**src/rtl/nonce_sequencer_pkg.sv**
```systemverilog
// nonce_sequencer_pkg
// Shared definitions for the nonce sequencer:
//   - SHA256_IV      : SHA-256 initial hash value. It is the start state for the outer hash.
//   - INNER_MSG_LEN  : bit length of the 80-byte block header, which is 640.
//   - OUTER_MSG_LEN  : bit length of the 32-byte inner digest, which is 256.
//   - state_e        : sequencer FSM state encoding.
//   - bswap32()      : 32-bit byte swap. The nonce is placed in the message little-endian.
package nonce_sequencer_pkg;

  localparam logic [255:0] SHA256_IV =
    256'h6a09e667_bb67ae85_3c6ef372_a54ff53a_510e527f_9b05688c_1f83d9ab_5be0cd19;

  localparam logic [63:0] INNER_MSG_LEN = 64'd640;
  localparam logic [63:0] OUTER_MSG_LEN = 64'd256;

  typedef enum logic [2:0] {
    ST_IDLE        = 3'd0,
    ST_INNER_START = 3'd1,
    ST_INNER_WAIT  = 3'd2,
    ST_OUTER_START = 3'd3,
    ST_OUTER_WAIT  = 3'd4,
    ST_CHECK       = 3'd5,
    ST_REPORT      = 3'd6,
    ST_DRAIN       = 3'd7
  } state_e;

  function automatic logic [31:0] bswap32(input logic [31:0] x);
    return {x[7:0], x[15:8], x[23:16], x[31:24]};
  endfunction

endpackage

```
**src/rtl/nonce_sequencer_target_compare.sv**
```systemverilog
// target_compare
// Combinational difficulty check. The SHA-256 digest is byte-reversed, so result[255:248]
// becomes the least significant byte. The reversed value is then compared, unsigned,
// against the target.
// Ports:
//   result  in  256  outer SHA-256 digest, as produced by the core
//   target  in  256  difficulty target
//   found   out 1    high when the byte-reversed digest is <= target
module target_compare (
  input  logic [255:0] result,
  input  logic [255:0] target,
  output logic         found
);

  logic [255:0] hash_le;

  for (genvar i = 0; i < 32; i++) begin : g_bswap
    assign hash_le[8*i +: 8] = result[255-8*i -: 8];
  end

  assign found = (hash_le <= target);

endmodule

```
**src/rtl/nonce_sequencer.sv**
```systemverilog
// nonce_sequencer
// Steps a nonce across an inclusive 32-bit range. For every nonce it runs a double SHA-256
// on an external sha_core: the inner hash starts from the job midstate, and the outer hash
// starts from the IV. It reports nonces whose reversed digest meets the target.
// Optional build macro: NONCE_SEQUENCER_STATS_EN adds the hash_count output.
// Ports:
//   clk, rst (async, active-low)
//   job_*  / nonce_start / nonce_end : job handshake and payload
//   abort                            : cancel the current job
//   core_start_state / core_message / core_start / core_done / core_result : sha_core link
//   found_valid / found_ready / found_nonce / found_hash : solution handshake
//   busy, exhausted                  : status
//   hash_count (STATS_EN only)       : saturating count of completed checks
//
// state       | meaning
// ------------+-----------------------------------------------------------
// IDLE        | waiting for a job; job_ready high
// INNER_START | start pulse for the inner hash (midstate + header tail)
// INNER_WAIT  | wait for the inner digest
// OUTER_START | start pulse for the outer hash (IV + inner digest)
// OUTER_WAIT  | wait for the outer digest
// CHECK       | compare the digest with the target, then pick the next nonce
// REPORT      | hold the solution until found_ready
// DRAIN       | aborted while the core was busy; wait out its done, then go to IDLE
module nonce_sequencer
  import nonce_sequencer_pkg::*;
#(
  parameter int unsigned NONCE_STEP = 1
) (
  input  logic         clk,
  input  logic         rst,
  input  logic         job_valid,
  output logic         job_ready,
  input  logic [255:0] job_midstate,
  input  logic [95:0]  job_tail,
  input  logic [255:0] job_target,
  input  logic [31:0]  nonce_start,
  input  logic [31:0]  nonce_end,
  input  logic         abort,
  output logic [255:0] core_start_state,
  output logic [511:0] core_message,
  output logic         core_start,
  input  logic         core_done,
  input  logic [255:0] core_result,
  output logic         found_valid,
  input  logic         found_ready,
  output logic [31:0]  found_nonce,
  output logic [255:0] found_hash,
  output logic         busy,
  output logic         exhausted
`ifdef NONCE_SEQUENCER_STATS_EN
  ,
  output logic [31:0]  hash_count
`endif
);

  localparam logic [31:0] STEP = 32'(NONCE_STEP);

  state_e       state_q, state_d;
  logic [255:0] midstate_q, target_q, inner_q, outer_q;
  logic [95:0]  tail_q;
  logic [31:0]  nonce_q, nonce_end_q;
  logic         start_d_q;
  logic         outer_phase_q;

  logic         done_ok, is_last, found;
  logic         load_job, advance, cap_inner, cap_outer;

  // A done seen in the cycle right after a start belongs to the previous operation.
  assign done_ok = core_done && !start_d_q;
  assign is_last = ((nonce_end_q - nonce_q) < STEP);

  target_compare u_target_compare (
    .result (outer_q),
    .target (target_q),
    .found  (found)
  );

  always_ff @(posedge clk or negedge rst) begin
    if (!rst) state_q <= ST_IDLE;
    else      state_q <= state_d;
  end

  // An abort in a START state suppresses the pulse. This means no hash is left
  // in flight when the sequencer drops straight back to IDLE.
  always_comb begin
    state_d    = state_q;
    core_start = 1'b0;
    exhausted  = 1'b0;
    load_job   = 1'b0;
    advance    = 1'b0;
    cap_inner  = 1'b0;
    cap_outer  = 1'b0;
    unique case (state_q)
      ST_IDLE: begin
        if (job_valid) begin
          load_job = 1'b1;
          state_d  = ST_INNER_START;
        end
      end
      ST_INNER_START: begin
        if (abort) state_d = ST_IDLE;
        else begin
          core_start = 1'b1;
          state_d    = ST_INNER_WAIT;
        end
      end
      ST_INNER_WAIT: begin
        if (done_ok) begin
          if (abort) state_d = ST_IDLE;
          else begin
            cap_inner = 1'b1;
            state_d   = ST_OUTER_START;
          end
        end else if (abort) state_d = ST_DRAIN;
      end
      ST_OUTER_START: begin
        if (abort) state_d = ST_IDLE;
        else begin
          core_start = 1'b1;
          state_d    = ST_OUTER_WAIT;
        end
      end
      ST_OUTER_WAIT: begin
        if (done_ok) begin
          if (abort) state_d = ST_IDLE;
          else begin
            cap_outer = 1'b1;
            state_d   = ST_CHECK;
          end
        end else if (abort) state_d = ST_DRAIN;
      end
      ST_CHECK: begin
        if (abort) state_d = ST_IDLE;
        else if (found) state_d = ST_REPORT;
        else if (is_last) begin
          exhausted = 1'b1;
          state_d   = ST_IDLE;
        end else begin
          advance = 1'b1;
          state_d = ST_INNER_START;
        end
      end
      ST_REPORT: begin
        if (abort) state_d = ST_IDLE;
        else if (found_ready) begin
          if (is_last) begin
            exhausted = 1'b1;
            state_d   = ST_IDLE;
          end else begin
            advance = 1'b1;
            state_d = ST_INNER_START;
          end
        end
      end
      ST_DRAIN: begin
        if (done_ok) state_d = ST_IDLE;
      end
      default: state_d = ST_IDLE;
    endcase
  end

  always_ff @(posedge clk or negedge rst) begin
    if (!rst) begin
      start_d_q     <= 1'b0;
      midstate_q    <= '0;
      tail_q        <= '0;
      target_q      <= '0;
      nonce_q       <= '0;
      nonce_end_q   <= '0;
      inner_q       <= '0;
      outer_q       <= '0;
      outer_phase_q <= 1'b0;
    end else begin
      start_d_q <= core_start;
      if (load_job) begin
        midstate_q    <= job_midstate;
        tail_q        <= job_tail;
        target_q      <= job_target;
        nonce_q       <= nonce_start;
        nonce_end_q   <= nonce_end;
        outer_phase_q <= 1'b0;
      end
      if (advance) begin
        nonce_q       <= nonce_q + STEP;
        outer_phase_q <= 1'b0;
      end
      if (cap_inner) begin
        inner_q       <= core_result;
        outer_phase_q <= 1'b1;
      end
      if (cap_outer) outer_q <= core_result;
    end
  end

  // The core inputs are decoded from registered state, so they stay put for the
  // whole operation. This includes DRAIN, where outer_phase_q picks which one was in flight.
  always_comb begin
    core_start_state = '0;
    core_message     = '0;
    unique case (state_q)
      ST_INNER_START, ST_INNER_WAIT: begin
        core_start_state = midstate_q;
        core_message     = {tail_q, bswap32(nonce_q), 1'b1, 319'b0, INNER_MSG_LEN};
      end
      ST_OUTER_START, ST_OUTER_WAIT: begin
        core_start_state = SHA256_IV;
        core_message     = {inner_q, 1'b1, 191'b0, OUTER_MSG_LEN};
      end
      ST_DRAIN: begin
        if (outer_phase_q) begin
          core_start_state = SHA256_IV;
          core_message     = {inner_q, 1'b1, 191'b0, OUTER_MSG_LEN};
        end else begin
          core_start_state = midstate_q;
          core_message     = {tail_q, bswap32(nonce_q), 1'b1, 319'b0, INNER_MSG_LEN};
        end
      end
      default: ;
    endcase
  end

  assign job_ready   = (state_q == ST_IDLE);
  assign busy        = (state_q != ST_IDLE);
  assign found_valid = (state_q == ST_REPORT);
  assign found_nonce = found_valid ? nonce_q : 32'd0;
  assign found_hash  = found_valid ? outer_q : 256'd0;

`ifdef NONCE_SEQUENCER_STATS_EN
  always_ff @(posedge clk or negedge rst) begin
    if (!rst) hash_count <= '0;
    else if (state_q == ST_CHECK && !abort && hash_count != 32'hFFFF_FFFF)
      hash_count <= hash_count + 32'd1;
  end
`endif

endmodule

```
**config.mk**
```make
export PLATFORM = ihp-sg13g2
export DESIGN_NAME = nonce_sequencer
export DESIGN_NICKNAME = d
export VERILOG_FILES = /design/src/rtl/nonce_sequencer_pkg.sv /design/src/rtl/nonce_sequencer_target_compare.sv /design/src/rtl/nonce_sequencer.sv
export SDC_FILE = /design/constraint.sdc
export NUM_CORES = 2
export LEC_CHECK = 0
export BUFFER_PORTS_ARGS = -buffer_cell sg13g2_buf_1
export CAP_MARGIN = 40
export CELL_PAD_IN_SITES_DETAIL_PLACEMENT = 0
export CELL_PAD_IN_SITES_GLOBAL_PLACEMENT = 1
export CORE_AREA = 30 30 651 654
export CTS_BUF_LIST = sg13g2_buf_8 sg13g2_buf_16
export DETAILED_ROUTE_END_ITERATION = 10
export DIE_AREA = 0 0 681 684
export MAX_ROUTING_LAYER = Metal4
export PLACE_DENSITY = 0.62
export REMOVE_ABC_BUFFERS = 1
export SYNTH_ARGS = -nofsm -noshare
export SYNTH_HDL_FRONTEND = slang
export SYNTH_SLANG_ARGS = --single-unit
```
**constraint.sdc**
```tcl
create_clock -name clk -period 3.15 [get_ports clk]
set_input_delay 0.4725 -clock clk [delete_from_list [all_inputs] [get_ports clk]]
set_output_delay 0.4725 -clock clk [all_outputs]
set_load 0.005 [all_outputs]
```
# After elaboration in Yosys (flattened, before gate mapping)
# Cells that the tools add are included.
# totals
regBits	1189
in_bits	934
output_inout_bits	1061
elab_cells	79
# op_classes
n_addsub	2
order_cmp	2
n_eq_ne	10
mux	45
reduce_logical	10
# op_table
op	count
$pmux 512 s3	1
$pmux 256 s3	1
$mux 256	2
$mux 512	1
$le 256x256->1	1
$mux 32	3
$mux 3	11
$add 32x1->32 const B	1
$lt 32x1->1 const B	1
$sub 32x32->32	1
$pmux 3 s8	1
$mux 1	21
$eq 3x3->1 const B	4
$eq 3x2->1 const B	2
$reduce_bool 3->1	2
$reduce_or 2->1	3
$mux 2	2
$ne 2x2->1 const B	2
$pmux 1 s2	2
$eq 3x1->1 const B	1
$logic_not 3->1	1
$ne 3x2->1 const B	1
$reduce_and 3->1	1
$reduce_bool 2->1	1
2 further kinds	2

# Depth between registers and ports, before layout
# depth
word_depth	8
ltp_mapped	21
depth_no_buf	12

# Modules after synthesis
# A second synthesis with hierarchy kept.
# hier_totals
hier_cells	6154
area_unflattened_um2	111571.9
# by_module_without_submodules
module	n_inst	cells_per_inst	area_per_inst_um2
nonce_sequencer	1	5073	101025.4
target_compare	1	1081	10546.5

# Least setup slack after synthesis
# No wires, ideal clock.
# synth_timing
path_type	register to output
startpoint	register nonce_q[16]
endpoint	output exhausted
arrival_ns	2.098
slack_ns	0.580
stages_incl_launch_ff	21
path_cell_list	dfrbpq_1 > buf_16 > nand2b_2 > buf_8 > nand3_1 > and4_1 > buf_4 > o21ai_1 > buf_2 > nand3_1 > buf_4 > a221oi_1 > buf_8 > xnor2_1 > nand3_1 > nor4_2 > nand4_1 > buf_4 > buf_16 > buf_16 > nor2_1
# synth_via
elab_chain_cells	6
word_cells_on_any_way	8
classes_between	1 x add/sub; 1 x order compare; 6 x mux
# synth_lines
item	line	source
start: declaration	nonce_sequencer.sv:62	logic [31:0] nonce_q, nonce_end_q;
start signal: assignment	nonce_sequencer.sv:180	nonce_q <= nonce_start;
start signal: assignment	nonce_sequencer.sv:185	nonce_q <= nonce_q + STEP;
$sub 32x32->32 (*)	nonce_sequencer.sv:71	assign is_last = ((nonce_end_q - nonce_q) < STEP);
$lt 32x1->1 (*)	nonce_sequencer.sv:71	
$mux 1 (*)	nonce_sequencer.sv:136, nonce_sequencer.sv:147	
$mux 1 (on tied branches)	nonce_sequencer.sv:146, nonce_sequencer.sv:135	
$mux 1 (on tied branches)	nonce_sequencer.sv:145, nonce_sequencer.sv:134	
$pmux 1 s2 (*)	nonce_sequencer.sv:94	unique case (state_q)
end: declaration	nonce_sequencer.sv:50	output logic exhausted
# Mark *: on every way between the ends. The rest lies on a longest branch, timed or not.

# Worst setup path after layout
# layout_timing
startpoint	register nonce_end_q[7]
endpoint	register nonce_q[13]
# layout_via
elab_chain_cells	7
word_cells_on_any_way	10
classes_between	1 x add/sub; 1 x order compare; 7 x mux; 1 x reduce/logical
# layout_lines
item	line	source
start: declaration	nonce_sequencer.sv:62	
start signal: assignment	nonce_sequencer.sv:181	nonce_end_q <= nonce_end;
$sub 32x32->32 (*)	nonce_sequencer.sv:71	
$lt 32x1->1 (*)	nonce_sequencer.sv:71	
$mux 1 (*)	nonce_sequencer.sv:136, nonce_sequencer.sv:147	
$mux 1 (on tied branches)	nonce_sequencer.sv:146, nonce_sequencer.sv:135	
$mux 1 (on tied branches)	nonce_sequencer.sv:145, nonce_sequencer.sv:134	
$pmux 1 s2 (*)	nonce_sequencer.sv:94	
$mux 32 or $reduce_bool 2->1 (tied branches)	-	
# Marks and branches as above.
# A chain may end at the register's enable or synchronous reset.

==> metrics.yaml <==
placement:
  dpl.hpwl_mm: 385.4
  place_inst: 8051
  numPortBuffers: 1742
  globalplace.congestion: 0.8389
  dp_slack_ns: -0.08911
setup_path:
  crit_top_cell: "buf_1"
  crit_type: "flop to flop"
  cp-start-kind: "flop"
  crit_arrival_ns: 3.64
  critPathBufInv: 17
  max_stage_delay_ns: 0.21
  slowest_stage: "nor4_2"
  critPathMaxFanout: 7
  cp_top_family: "simple AND/OR/NAND/NOR gates"
  cp-end-kind: "flop"
  crit_required_ns: 3.47
power:
  clockPowerShare_pct: 19.9
  intPower_mw: 51.77
  seqPwrFrac_pct: 47.2
  switchingPower_mw: 22.16
  ir_drop_uv: 9444
  combPwrFrac_pct: 32.9
  total_leakage_power_nw: 16360
  switching_share_pct: 29.97
  p_per_area_nw_per_um2: 530.8
cts:
  clk_pin_slew_ns: 0.02
  cts_sinks: 1189
  cts-root-buf: "buf_16"
  clk_latency_ns: 0.45
  htreeDepth: 5
  clk_path_buf_depth: 4
  cts_made_buffers: 198
  cts_tree: "done"
synthesis:
  avgSynthCellArea_um2: 18.49
  synthXorXnorAreaFrac_pct: 1.849
  synth_cell_types: 40
  synth_compound_area_share_pct: 5.453
  yosysSeqAreaShare_pct: 51.54
  muxShareOfSynthArea_pct: 17.61
  ys_seq_elements: 1189
  synth.top_cells.by_count: "dfrbpq_1, mux2_1, buf_1"
  synthFlopType: "dfrbpq_1"
  synth_top_area_share_pct: 51.54
  syn-instance-count: 6112
  ys_top_cells_by_area: "dfrbpq_1, mux2_1, buf_1"
  yosysMostFrequentCell: "dfrbpq_1"
  synth_area_leader_cell: "dfrbpq_1"
  ys.warnings.count: 1
  synth_comb_area_leader: "multiplexers"
  netlist_area_um2: 113000
  synthSimpleGateAreaFrac_pct: 15.58
sta:
  worst_pin_slew_ns: 0.5361
  finalCriticalPeriod_ns: 3.321
  setup_viol: 29
  finalCritPeriodShare_pct: 105.4
  drv_slew: 0
  max_freq_mhz: 301.1
  hold_viol: 0
  relSlewSlack_pct: 78.62
  setup_ws_ns: -0.1708
  drv_fanout: 1
  finalClockSkew_ns: 0.02607
  rsz0062_at_grt: "yes"
grt:
  grt_util_all_layers_pct: 16.18
  grt_max_degree: 17
  grt_pass1_wl_mm: 581.9
  grt_antenna_before_repair: 74
  grt-ovfl-total: 0
  grt_pass1_vias: 56620
finish:
  drive_gt1_share_pct: 5.471
  multi_input_area_um2: 45920
  regArea_um2: 58300
  final_nets: 9367
  stdcell_count: 8490
  syn2layout_area_growth_pct: 23.27
  nFillCells: 24410
routing:
  drt-total-wl_mm: 442.8
  wl_metal4_mm: 10.51
  metal2_length_mm: 215.3
  drt-wirelength-per-cell_um: 52.15
  drt_iter0_drc: 3105
  metal3_length_mm: 217.0
  ant_nets: 0
  routed_via_density: 6.281
  drc: 0
  dr_total_vias: 53320
  first_pass_iters: 5
run:
  maxCapViolCount: 0
floorplan:
  initial_core_util_pct: 29.20
  tapCellCount: 0
  core_region_area_um2: 387100
  top_level_ports: 1995
  die_w_um: 681
  die_h_um: 684
  fp-row-count: 165
  dieArea_um2: 465800
run_status:
  violations: "max-fanout violations, negative setup slack"
  status: "finished with violations"
min_path:
  hold_path.class: "input port to flop"
-- per-stage QoR --
| stage | power (mW) | util [%] | instance area, um^2 | hold WS (ns) | setup TNS (ns) |
|---|---|---|---|---|---|
| after floorplan | 51.69 | - | 107500 | 0.2868 | - |
| after global placement | 58.57 | 32.71 | 126600 | 0.3033 | -0.2475 |
| after detailed placement | 58.70 | 32.72 | 126600 | 0.3058 | -0.5574 |
| after CTS | 73.83 | 35.84 | 138700 | 0.0001926 | -0.6892 |
| after global routing | 77.50 | 35.99 | 139300 | 0.001094 | -9.249 |
| final | 73.95 | 35.99 | 139300 | 0.1854 | -3.185 |
-- cells in the final DEF (no fill, tap or decap), types with 72 or more instances in the layout --
cell           count
buf_16           218
o21ai_1          213
tielo            252
nor3_1           162
a22oi_1          170
a221oi_1          72
nand2_1          203
nor2b_1          147
buf_1           2440
nor2_1           354
dfrbpq_1        1162
nand2b_1         242
inv_1            291
nand4_1          107
dlygate4sd3_1    107
buf_2            114
a21oi_1           98
and2_1           486
xor2_1            73
mux2_1          1097
-- sequential cells by signal, summed over array words and instances (netlist names) --
| signal | flops |
|---|---|
| outer_q | 256 |
| outer_phase_q | 1 |
| nonce_end_q | 32 |
| tail_q | 96 |
| inner_q | 256 |
| start_d_q | 1 |
| target_q | 256 |
| midstate_q | 256 |
| nonce_q | 32 |
| state_q | 3 |
-- path summary, 6_finish.rpt --
| path | slack (ns) | cells past startpoint | end | startpoint |
|---|---|---|---|---|
| min | 0.19 | 3 | nonce_end_q[20] | nonce_end[20] |
| min in group asynchronous | 0.62 | 3 | target_q[1] | rst |
| min reg2reg | 0.31 | 1 | inner_q[19] | inner_q[19] |
| max in group asynchronous | 1.90 | 5 | midstate_q[160] | rst |
| max reg2reg | -0.17 | 29 | nonce_q[13] | nonce_end_q[7] |
| max | -0.17 | 29 | nonce_q[13] | nonce_end_q[7] |
-- logic make-up (layout without fill, tap and decap cells) --
group | count (synthesis) | count (layout)
other cells | 1 | 298
xor+xnor | 144 | 144
compound gates | 588 | 588
flops | 1189 | 1189
simple gates | 1945 | 1945
buf+inv | 1148 | 3229
mux | 1097 | 1097
-- final cells by class --
cell class              count  area share (%)
inverters                 297           1.169
tie cells                 252           1.313
repair buffers           2721           15.72
multi-input cells        3774           32.96
clock inverters             2        0.009116
flip-flops and latches   1189           41.84
clock buffers             209           6.805
diodes                     46          0.1797
-- timing repair --
item | 4_1_cts | 5_1_grt
hold buffers | 95 | 12
hold endpoints to repair | 97 | 14
pin swaps | 71 | 15
setup endpoints to repair | 23 | 107
resized for setup | 74 | 24
setup buffers | 81 | 9
-- power by group through the flow --
stage               Clock (mW)  Sequential [mW]  Combinational (mW)
floorplan                    0             32.9                18.7
global placement             0             34.9                23.7
detailed placement           0             35.0                23.7
CTS                       14.7             34.9                24.2
global route              15.3             35.6                26.6
finish                    14.7             34.9                24.3
-- layer usage --
metal	GRT usage [%]	part of all wire [%]	vias to the layer above
Metal1	-	-	25830
Metal2	26.48	49	26240
Metal3	20.78	49	1255
Metal4	0.2404	2.4	0
Metal5	-	0	-
-- worst min-delay path, delay by kind of cell --
family	cells	cell delay, ns
buffers and inverters	1	0.05
AND/OR/NAND/NOR	1	0.03
AO/OA/AOI/OAI	1	0.04
Note: power is estimated with default switching activity, not from simulation.
